[src/rtl/hazard_pipe.sv]
// E/M/W pipeline registers with bubble insertion on stall, per-stage result
// latency tracking for the hazard unit, and a saturating stall counter.
module hazard_pipe #(
    parameter int CNT_W = 32
) (
    input  logic             clk,
    input  logic             reset,
    input  logic             stall,
    input  logic [31:0]      D_instr,
    input  logic [31:0]      D_pc,
    input  logic             D_we,
    input  logic [4:0]       D_A3,
    input  logic [1:0]       D_Tnew,
    output logic [31:0]      E_instr,
    output logic [31:0]      M_instr,
    output logic [31:0]      W_instr,
    output logic [31:0]      E_pc,
    output logic [31:0]      M_pc,
    output logic [31:0]      W_pc,
    output logic             E_we,
    output logic             M_we,
    output logic             W_we,
    output logic [4:0]       E_A3,
    output logic [4:0]       M_A3,
    output logic [4:0]       W_A3,
    output logic [1:0]       E_Tnew,
    output logic [1:0]       M_Tnew,
    output logic [1:0]       W_Tnew,
    output logic             E_fwd,
    output logic             M_fwd,
    output logic             W_fwd,
    output logic [CNT_W-1:0] stall_cnt
);

    // Remaining latency counts down to zero and then sticks there.
    function automatic logic [1:0] dec(input logic [1:0] x);
        return (x == 2'd0) ? 2'd0 : x - 2'd1;
    endfunction

    logic d_writes;
    assign d_writes = D_we && (D_A3 != 5'd0);

    always_ff @(posedge clk) begin
        if (!reset) begin
            E_instr   <= '0;
            E_pc      <= '0;
            E_we      <= 1'b0;
            E_A3      <= '0;
            E_Tnew    <= '0;
            M_instr   <= '0;
            M_pc      <= '0;
            M_we      <= 1'b0;
            M_A3      <= '0;
            M_Tnew    <= '0;
            W_instr   <= '0;
            W_pc      <= '0;
            W_we      <= 1'b0;
            W_A3      <= '0;
            W_Tnew    <= '0;
            stall_cnt <= '0;
        end else begin
            // A bubble keeps D's PC so the stalled slot stays traceable.
            if (stall) begin
                E_instr <= 32'h0000_0000;
                E_pc    <= D_pc;
                E_we    <= 1'b0;
                E_A3    <= '0;
                E_Tnew  <= '0;
            end else begin
                E_instr <= D_instr;
                E_pc    <= D_pc;
                E_we    <= d_writes;
                E_A3    <= d_writes ? D_A3 : 5'd0;
                E_Tnew  <= D_Tnew;
            end

            M_instr <= E_instr;
            M_pc    <= E_pc;
            M_we    <= E_we;
            M_A3    <= E_A3;
            M_Tnew  <= dec(E_Tnew);

            W_instr <= M_instr;
            W_pc    <= M_pc;
            W_we    <= M_we;
            W_A3    <= M_A3;
            W_Tnew  <= dec(M_Tnew);

            if (stall && (stall_cnt != '1)) begin
                stall_cnt <= stall_cnt + CNT_W'(1);
            end
        end
    end

    assign E_fwd = E_we && (E_A3 != 5'd0) && (E_Tnew == 2'd0);
    assign M_fwd = M_we && (M_A3 != 5'd0) && (M_Tnew == 2'd0);
    assign W_fwd = W_we && (W_A3 != 5'd0) && (W_Tnew == 2'd0);

endmodule

[config.mk]
export PLATFORM = asap7
export DESIGN_NAME = hazard_pipe
export DESIGN_NICKNAME = d
export VERILOG_FILES = /design/src/rtl/hazard_pipe.sv
export SDC_FILE = /design/constraint.sdc
export NUM_CORES = 1
export LEC_CHECK = 0
export ABC_CLOCK_PERIOD_IN_PS = 447
export BUFFER_PORTS_ARGS = -buffer_cell BUFx2_ASAP7_75t_R
export CAP_MARGIN = 20
export CORE_AREA = 0.5 0.5 18.7 23.5
export CORNER = WC
export CTS_BUF_LIST = BUFx4_ASAP7_75t_R
export CTS_CLUSTER_SIZE = 12
export DETAILED_ROUTE_END_ITERATION = 7
export DIE_AREA = 0 0 19.2 24
export SLEW_MARGIN = 20
export SYNTH_ARGS = -nofsm -noshare
export SYNTH_HDL_FRONTEND = slang
export SYNTH_SLANG_ARGS = --single-unit
[constraint.sdc]
# times in ps, capacitances in fF
create_clock -name clk -period 447 [get_ports clk]
set_clock_uncertainty 10 [all_clocks]
set_input_delay 0 -clock clk [delete_from_list [all_inputs] [get_ports clk]]
set_output_delay 0 -clock clk [all_outputs]
set_load 10 [all_outputs]
==> impl_metrics.toml, run 1 <==
[final_layout]
drive_above_1_share = 0.627
n_antenna_cell = 0
nets = 1816
synthToLayoutAreaGrowth_pct = 55.9

[power]
p_int_mw = 0.792
seqPwrFrac = 0.497
power_switching_mw = 0.283
leakagePower_nw = 2670
power.density_nw_per_um2 = 5640
irDropWorstVdd_uv = 1770
clockPowerShare = 0.345
combPwrFrac = 0.158
swShare = 0.263

[yosys]
ys.flop_type = "DFFHQNx1"
synthTopCellsByArea = "DFFHQNx1, AND2x2, INVx1"
yosysSeqAreaShare = 0.590
synth_area_leader_cell = "DFFHQNx1"
async_reset_ff_frac = 0
yosysWarnings = 1
synth.avg_cell_area_sq_um = 0.133
synth_cells = 923
synth.top_cells.by_count = "INVx1, DFFHQNx1, AND2x2"
syn_area_sq_um = 123
synth_cell_types = 32
yosysTopAreaCellShare = 0.590
yosysMostFrequentCell = "INVx1"
ys_seq_elements = 248
synth_nets = 998

[placed_design]
gp_congestion = 0.559
dp_hpwl_um = 2050
io_buffers = 325
place_ws_ps = -17.4

[setup_path]
slowest_delay_ps = 87
worst_ep_required_time_ps = 570
crit_slowest_cell = "OR5x1"
worstPathMaxFanout = 6
arrival_ps = 567
reg2reg_to = "stall_cnt[27]"
rrSetupSlack_ps = 2
crit_chain = "OR5x1 -> OR2x4 -> OR4x1 -> BUFx3 -> AO21x1 -> OA211x2"
r2r-start = "stall_cnt[3]"
worstSetupStartpointType = "flip-flop"
worstRegToRegCells = 6
endpoint_kind = "flip-flop"
path_class = "reg -> reg"

[global_routing]
grt_pass1_wl_um = 4600
grt_use_total = 0.0780
grt_pass1_vias = 9570
globalRouteOverflowTotal = 0
grt_max_degree = 78

[sta]
drv_slew = 0
rsz0062_at_grt = "yes"
fin_crit_sh = 0.995
slew_headroom = 0.304
fin_crit_ps = 445
worst_slew_pin_slew_ps = 223
setup_viol = 0
setup_ws_ps = 2.41
finalHoldViolations = 0
fin_setup_tns_ps = 0
fmax_ghz = 2.25

[die]
dieArea_sq_um = 461
rows = 85
coreArea_sq_um = 416
initial_utilization = 0.295
num_io_pins = 326
fp.dieH_um = 24
die_x_um = 19.2

[min_path]
min_delay_worst_endpoint = "E_Tnew[0]"
hp-start = "D_Tnew[0]"
hold_class = "in -> reg"
whs_path_depth = 7

[clock_tree]
cts-htree-levels = 2
cts_tree = "done"
clkTransAtPathRegs_ps = 28
cts_buffers = 43
cts.sinks = 248
clk_latency_ps = 138
clock_path_buffers = 3
root_buffer = "BUFx4"

[routing]
antenna_left = 0
totalWireLength_um = 3220
vias = 10300
drt-initial-drc-count = 214
firstDrtPassIters = 4
drt-wirelength-per-cell_um = 1.66
drc_errors = 0
via_per_inst = 5.33

[outcome]
outcome = "finished clean"

[run]
cap_violations = 0
[area by class of cell]
type                            instances  area (sq um)
Clock inverter                         11         0.656
Sequential cell                       248          72.3
Clock buffer                           60          6.12
Tap cell                              170          4.96
Inverter                              258          11.3
Multi-Input combinational cell        377          36.2
Fill cell                            1896           225
Timing Repair Buffer                  813          59.6
[flip-flops by register name, indices dropped and copies added (netlist names)]
| signal | count |
|---|---|
| E_pc | 32 |
| M_instr | 32 |
| E_we | 1 |
| W_instr | 32 |
| E_Tnew | 2 |
| E_instr | 32 |
| E_A3 | 5 |
| M_A3 | 5 |
| W_we | 1 |
| W_Tnew | 2 |
| W_pc | 32 |
| stall_cnt | 32 |
| M_pc | 32 |
| M_we | 1 |
| W_A3 | 5 |
| M_Tnew | 2 |
[worst max-delay path: cells and delay by family, from the launching register on]
family / cells / cell delay [ps]
compound gates: 2 / 86
buf+inv: 1 / 44
flops: 1 / 84
simple gates: 3 / 215
[cells by family (layout without fill, tap and decap cells)]
group,after synthesis,count (layout),synth area share
AOI/OAI and AO/OA,41,43,0.0386
xor gates and xnor gates,2,2,0.00262
buffers and inverters,300,1142,0.120
DFF,248,248,0.590
and+or+nand+nor,332,332,0.249
[through the flow]
stage	total power, mW	hold WS, ps	cells	area, sq um	util
floorplan	0.646	-7.14	923	123	-
global placement	0.676	21.3	1430	152	0.365
detailed placement	0.676	21.5	1430	152	0.365
CTS	1.07	-50.3	1808	182	0.436
global route	1.11	-0.951	1937	191	0.459
finish	1.08	11.5	1937	191	0.459
[worst max path at each step]
stage | from | to | slack [ps] | depth (start not counted)
floorplan | stall_cnt[8] | stall_cnt[14] | -26 | 7
global placement | stall_cnt[8] | stall_cnt[27] | -11 | 6
detailed placement | stall_cnt[8] | stall_cnt[27] | -17 | 6
CTS | stall_cnt[15] | stall_cnt[27] | 0.8 | 6
global route | stall_cnt[15] | stall_cnt[27] | -9 | 6
finish | stall_cnt[3] | stall_cnt[27] | 2 | 6
[power groups by stage]
| stage | Clock (mW) | Sequential (mW) | Combinational [mW] |
|---|---|---|---|
| global route | 0.399 | 0.536 | 0.176 |
| CTS | 0.378 | 0.536 | 0.156 |
| floorplan | 0 | 0.553 | 0.0926 |
| finish | 0.372 | 0.536 | 0.171 |
| detailed placement | 0 | 0.554 | 0.123 |
| global placement | 0 | 0.554 | 0.122 |
[what timing repair did]
item / CTS / global route
setup buffers: 4 / 9
pin swaps: 3 / 10
resized for setup: 3 / 3
gates cloned: 1 / 1
hold endpoints to repair: 108 / 53
endpoints found under the setup margin: 10 / 16
hold buffers: 302 / 119
[routing by layer]
metal	wire, um	share of wire	track usage
M7	0	0	0
M6	0	0	0
M5	169	0.053	0.0297
M4	346	0.11	0.0278
M3	1610	0.50	0.166
M2	1090	0.34	0.156
[layout by cell type, fill, tap and decap left out, types with 11 or more instances in the layout]
cell type and instances:
BUFx4 60, AND2x2 181, AND3x1 58, INVx1 257, BUFx2 803, NOR2x1 12
INVx2 11, OR4x1 15, OR3x1 11, DFFHQNx1 248, AO21x1 22
Note: power is estimated with default switching activity, not from simulation.
==> run 2, diff against run 1 <==
Settings changed: CORE_AREA 0.5 0.5 18.7 23.5 to 0.5 0.5 17.4 21.8, DIE_AREA 0 0 19.2 24 to 0 0 17.9 22.3.
==> impl_metrics.toml, run 2 (synthesized netlist as in run 1, its figures left out) <==
[outcome]
outcome = "finished clean"

[min_path]
whs_path_depth = 7
min_delay_worst_endpoint = "E_instr[23]"
hold_class = "in -> reg"
hp-start = "D_instr[23]"

[die]
coreArea_sq_um = 355
rows = 78
fp.dieH_um = 22.3
die_x_um = 17.9
initial_utilization = 0.346
num_io_pins = 326
dieArea_sq_um = 399

[final_layout]
nets = 1800
n_antenna_cell = 0
final_common_cell = "BUFx2"
drive_above_1_share = 0.621
finalNonFillerCells = 1903
synthToLayoutAreaGrowth_pct = 54.2
most-common-layout-cells = "BUFx2, INVx1, DFFHQNx1"
finish.utilization = 0.533

[setup_path]
worstPathMaxFanout = 4
rrSetupSlack_ps = 3
worstRegToRegCells = 6
worst_ep_required_time_ps = 549
arrival_ps = 546
endpoint_kind = "flip-flop"
reg2reg_to = "stall_cnt[30]"
r2r-start = "stall_cnt[8]"
path_class = "reg -> reg"
worstSetupStartpointType = "flip-flop"

[clock_tree]
cts_buffers = 43
root_buffer = "BUFx4"
cts-htree-levels = 2
clkTransAtPathRegs_ps = 27
cts.sinks = 248
clk_latency_ps = 139
clock_path_buffers = 3
cts_tree = "done"

[global_routing]
grt_pass1_vias = 9613
globalRouteOverflowTotal = 0
grt_use_total = 0.0879
grt_pass1_wl_um = 4550
grt_max_degree = 89

[sta]
fin_crit_sh = 0.993
fin_setup_tns_ps = 0
setup_ws_ps = 3.24
hold_slack_ps = 11.1
fin_crit_ps = 444
drv_slew = 0
finalHoldViolations = 0
fmax_ghz = 2.25
setup_viol = 0
worst_slew_pin_slew_ps = 208
rsz0062_at_grt = "yes"
slew_headroom = 0.350

[placed_design]
io_buffers = 325
dpl.cell_count = 1414
dp_hpwl_um = 2030
gp_congestion = 0.549
place_ws_ps = -2.51

[routing]
vias = 10300
firstDrtPassIters = 4
antenna_left = 0
via_per_inst = 5.43
drc_errors = 0
drt-initial-drc-count = 120
drt-wirelength-per-cell_um = 1.64
m3RoutedLength_um = 1550
totalWireLength_um = 3120
drt-m2-wl_um = 1110
route.m4.wl_um = 296

[power]
irDropWorstVdd_uv = 1840
power.density_nw_per_um2 = 5620
leakagePower_nw = 2650

[run]
cap_violations = 0
==> run 2: cell types whose count changed in the layout (fill, tap and decap cells not counted), sizes merged <==
cell and change:
OA31 -1, AO31 -1, BUF -18
==> run 2: worst max-delay path by stage <==
stage | cells past startpoint | to | slack (ps) | from
3_5_place_dp | 6 | stall_cnt[14] | -3 | stall_cnt[9]
2_1_floorplan | 7 | stall_cnt[14] | -26 | stall_cnt[8]
3_3_place_gp | 6 | stall_cnt[14] | 3 | stall_cnt[9]
6_report | 6 | stall_cnt[30] | 3 | stall_cnt[8]
5_1_grt | 6 | stall_cnt[30] | -6 | stall_cnt[8]
4_1_cts | 6 | stall_cnt[30] | 2 | stall_cnt[8]
==> run 2: layer usage <==
metal / up-vias / GRT usage / part of all wire
M4: 238 / 0.0305 / 0.095
M2: 5076 / 0.176 / 0.35
M6: 0 / 0 / 0
M3: 683 / 0.187 / 0.50
M1: 4332 / - / -
M5: 0 / 0.0354 / 0.055
M7: - / 0 / 0
==> run 2: stage by stage <==
stage                     total power, mW  area (sq um)
after floorplan                     0.646           123
after global placement              0.675           152
after detailed placement            0.676           152
after CTS                            1.05           180
after global routing                 1.09           189
final                                1.06           189
==> run 2: critical path, cell delays in order, from the launching register on <==
cell      delay, ps
DFFHQNx1         92
OR4x2            75
OR3x2            63
BUFx6f           32
OR5x2            85
OAI21x1          21
AND3x1           40
==> run 2: what timing repair did <==
item / CTS / global route
pin swaps: 1 / 7
hold buffers: 298 / 111
resized for setup: 0 / 3
hold endpoints to repair: 113 / 60
setup endpoints to repair: 8 / 14
setup buffers: 6 / 5
==> run 2: cell type report <==
cell class,instances,area (sq um)
Sequential cell,248,72.3
Clock inverter,11,0.700
Timing Repair Buffer,799,58.9
Tap cell,156,4.55
Fill cell,1694,166
Inverter,258,11.3
Multi-Input combinational cell,375,35.6
Clock buffer,56,5.72
==> run 2: power by group <==
group	internal (mW)	leakage (nW)	switching (mW)
clock network	0.180	102	0.177
logic	0.0698	1890	0.0979
registers	0.531	656	0.00429
==> run 3, diff against run 2 <==
Settings changed: CORE_AREA 0.5 0.5 17.4 21.8 to 1 1 17.9 22.3, DIE_AREA 0 0 17.9 22.3 to 0 0 18.9 23.3, PLACE_DENSITY set to 0.7.
==> impl_metrics.toml, run 3 (synthesized netlist as in run 1, its figures left out) <==
[routing]
drt-wirelength-per-cell_um = 1.88
drt-initial-drc-count = 163
antenna_left = 0
totalWireLength_um = 3550
vias = 10600
via_per_inst = 5.64
drc_errors = 0
firstDrtPassIters = 4

[global_routing]
grt_pass1_vias = 9780
grt_pass1_wl_um = 4990
globalRouteOverflowTotal = 0
grt_use_total = 0.0893
grt_max_degree = 88

[setup_path]
reg2reg_to = "stall_cnt[15]"
worstSetupStartpointType = "flip-flop"
r2r-start = "stall_cnt[4]"
worstPathMaxFanout = 7
path_delay_family = "simple AND/OR/NAND/NOR gates"
rrSetupSlack_ps = -0.8
path_class = "reg -> reg"
crit_slowest_cell = "OR5x1"
worst_ep_required_time_ps = 566
arrival_ps = 567
endpoint_kind = "flip-flop"
slowest_delay_ps = 92
crit_chain = "OR5x1 -> OR2x4 -> OR4x1 -> BUFx3 -> AO21x1 -> OA211x2"
critPathBufInv = 1
worstRegToRegCells = 6

[power]
seqPwrFrac = 0.505
leakagePower_nw = 2620
combPwrFrac = 0.159
irDropWorstVdd_uv = 1770
power_switching_mw = 0.286
power.density_nw_per_um2 = 5660
total_power_mw = 1.06
p_int_mw = 0.772
clockPowerShare = 0.336
swShare = 0.270

[outcome]
outcome = "finished with violations"
violations = "negative setup slack"

[die]
initial_utilization = 0.346
die_x_um = 18.9
dieArea_sq_um = 440
rows = 78
fp.dieH_um = 23.3
coreArea_sq_um = 355
num_io_pins = 326

[placed_design]
io_buffers = 325
gp_congestion = 0.556
place_ws_ps = -1.91
dpl_cell_area_sq_um = 152
dp_hpwl_um = 2220

[clock_tree]
clock_path_buffers = 3
cts.sinks = 248
cts_buffers = 42
clkTransAtPathRegs_ps = 28
clk_latency_ps = 138
cts-htree-levels = 2
cts_tree = "done"
root_buffer = "BUFx4"

[min_path]
min_delay_worst_endpoint = "E_instr[31]"
hp-start = "D_instr[31]"
hold_class = "in -> reg"
whs_path_depth = 7

[run]
cap_violations = 0

[sta]
rsz0062_at_grt = "yes"
drv_slew = 0
setup_viol = 1
worst_slew_pin_slew_ps = 218
finalHoldViolations = 0
fin_crit_sh = 1.00
slew_headroom = 0.319
fmax_ghz = 2.23
fin_crit_ps = 448
setup_ws_ps = -0.792
hold_slack_ps = 9.69

[final_layout]
final_common_cell = "BUFx2"
fillers = 1475
drive_above_1_share = 0.618
nets = 1782
synthToLayoutAreaGrowth_pct = 52.8
n_antenna_cell = 0
most-common-layout-cells = "BUFx2, INVx1, DFFHQNx1"
final_cell_area_sq_um = 187
-- run 3: cell count changes in the layout (fill, tap and decap cells not counted), sizes merged --
| cell | before | now |
|---|---|---|
| BUF | 855 | 836 |
| INV | 269 | 271 |
-- run 3: how the worst max path moves through the flow --
stage                             start       endpoint  slack, ps  cells past startpoint
after floorplan            stall_cnt[8]  stall_cnt[14]        -26                      7
after global placement     stall_cnt[8]  stall_cnt[14]        0.9                      6
after detailed placement   stall_cnt[8]  stall_cnt[14]         -2                      6
after CTS                 stall_cnt[10]  stall_cnt[27]          1                      6
after global routing      stall_cnt[13]   stall_cnt[1]        -10                      6
final                      stall_cnt[4]  stall_cnt[15]       -0.8                      6
-- run 3: per-stage QoR --
stage,TNS (ps),instances,utilization
6_report,-0.792,1886,0.528
5_1_grt,-38.3,1886,0.528
4_1_cts,0,1785,0.507
3_5_place_dp,-1.91,1415,0.427
3_3_place_gp,0,1415,0.427
2_1_floorplan,-140,923,-
-- run 3: what timing repair did --
action | CTS | global route
setup buffers | 5 | 5
hold buffers | 298 | 96
endpoints found under the setup margin | 6 | 16
endpoints found under the hold margin | 122 | 47
pin swaps | 2 | 6
-- run 3: area by class of cell --
class | instances | area, sq um | share of cell area
Tap cell | 156 | 4.55 | 0.0243
Clock buffer | 54 | 5.51 | 0.0294
Inverter | 258 | 11.3 | 0.0603
Clock inverter | 13 | 0.773 | 0.00412
Timing Repair Buffer | 782 | 57.4 | 0.306
Sequential cell | 248 | 72.3 | 0.386
Multi-Input combinational cell | 375 | 35.6 | 0.190
-- run 3: worst reg2reg max path, delay by kind of cell (launching register included) --
kind / cells / stage delay [ps]
and+or+nand+nor: 3 / 216
DFF: 1 / 83
buffers and inverters: 1 / 43
AOI/OAI and AO/OA: 2 / 90
-- run 3: layer usage --
metal / vias to the layer above / wire, um / share of wire / GRT usage
M4: 244 / 383 / 0.11 / 0.0368
M3: 730 / 1740 / 0.49 / 0.188
M5: 4 / 232 / 0.065 / 0.0356
M6: 2 / 0 / 0 / 0
M2: 5357 / 1190 / 0.34 / 0.175
M1: 4297 / - / - / -
M7: - / 2 / 0.00056 / 0
-- run 3: power groups by stage --
stage / Clock [mW] / Sequential (mW) / Combinational, mW
after global placement: 0 / 0.554 / 0.122
final: 0.356 / 0.536 / 0.169
after CTS: 0.359 / 0.536 / 0.155
after floorplan: 0 / 0.553 / 0.0926
after detailed placement: 0 / 0.554 / 0.122
after global routing: 0.379 / 0.536 / 0.174
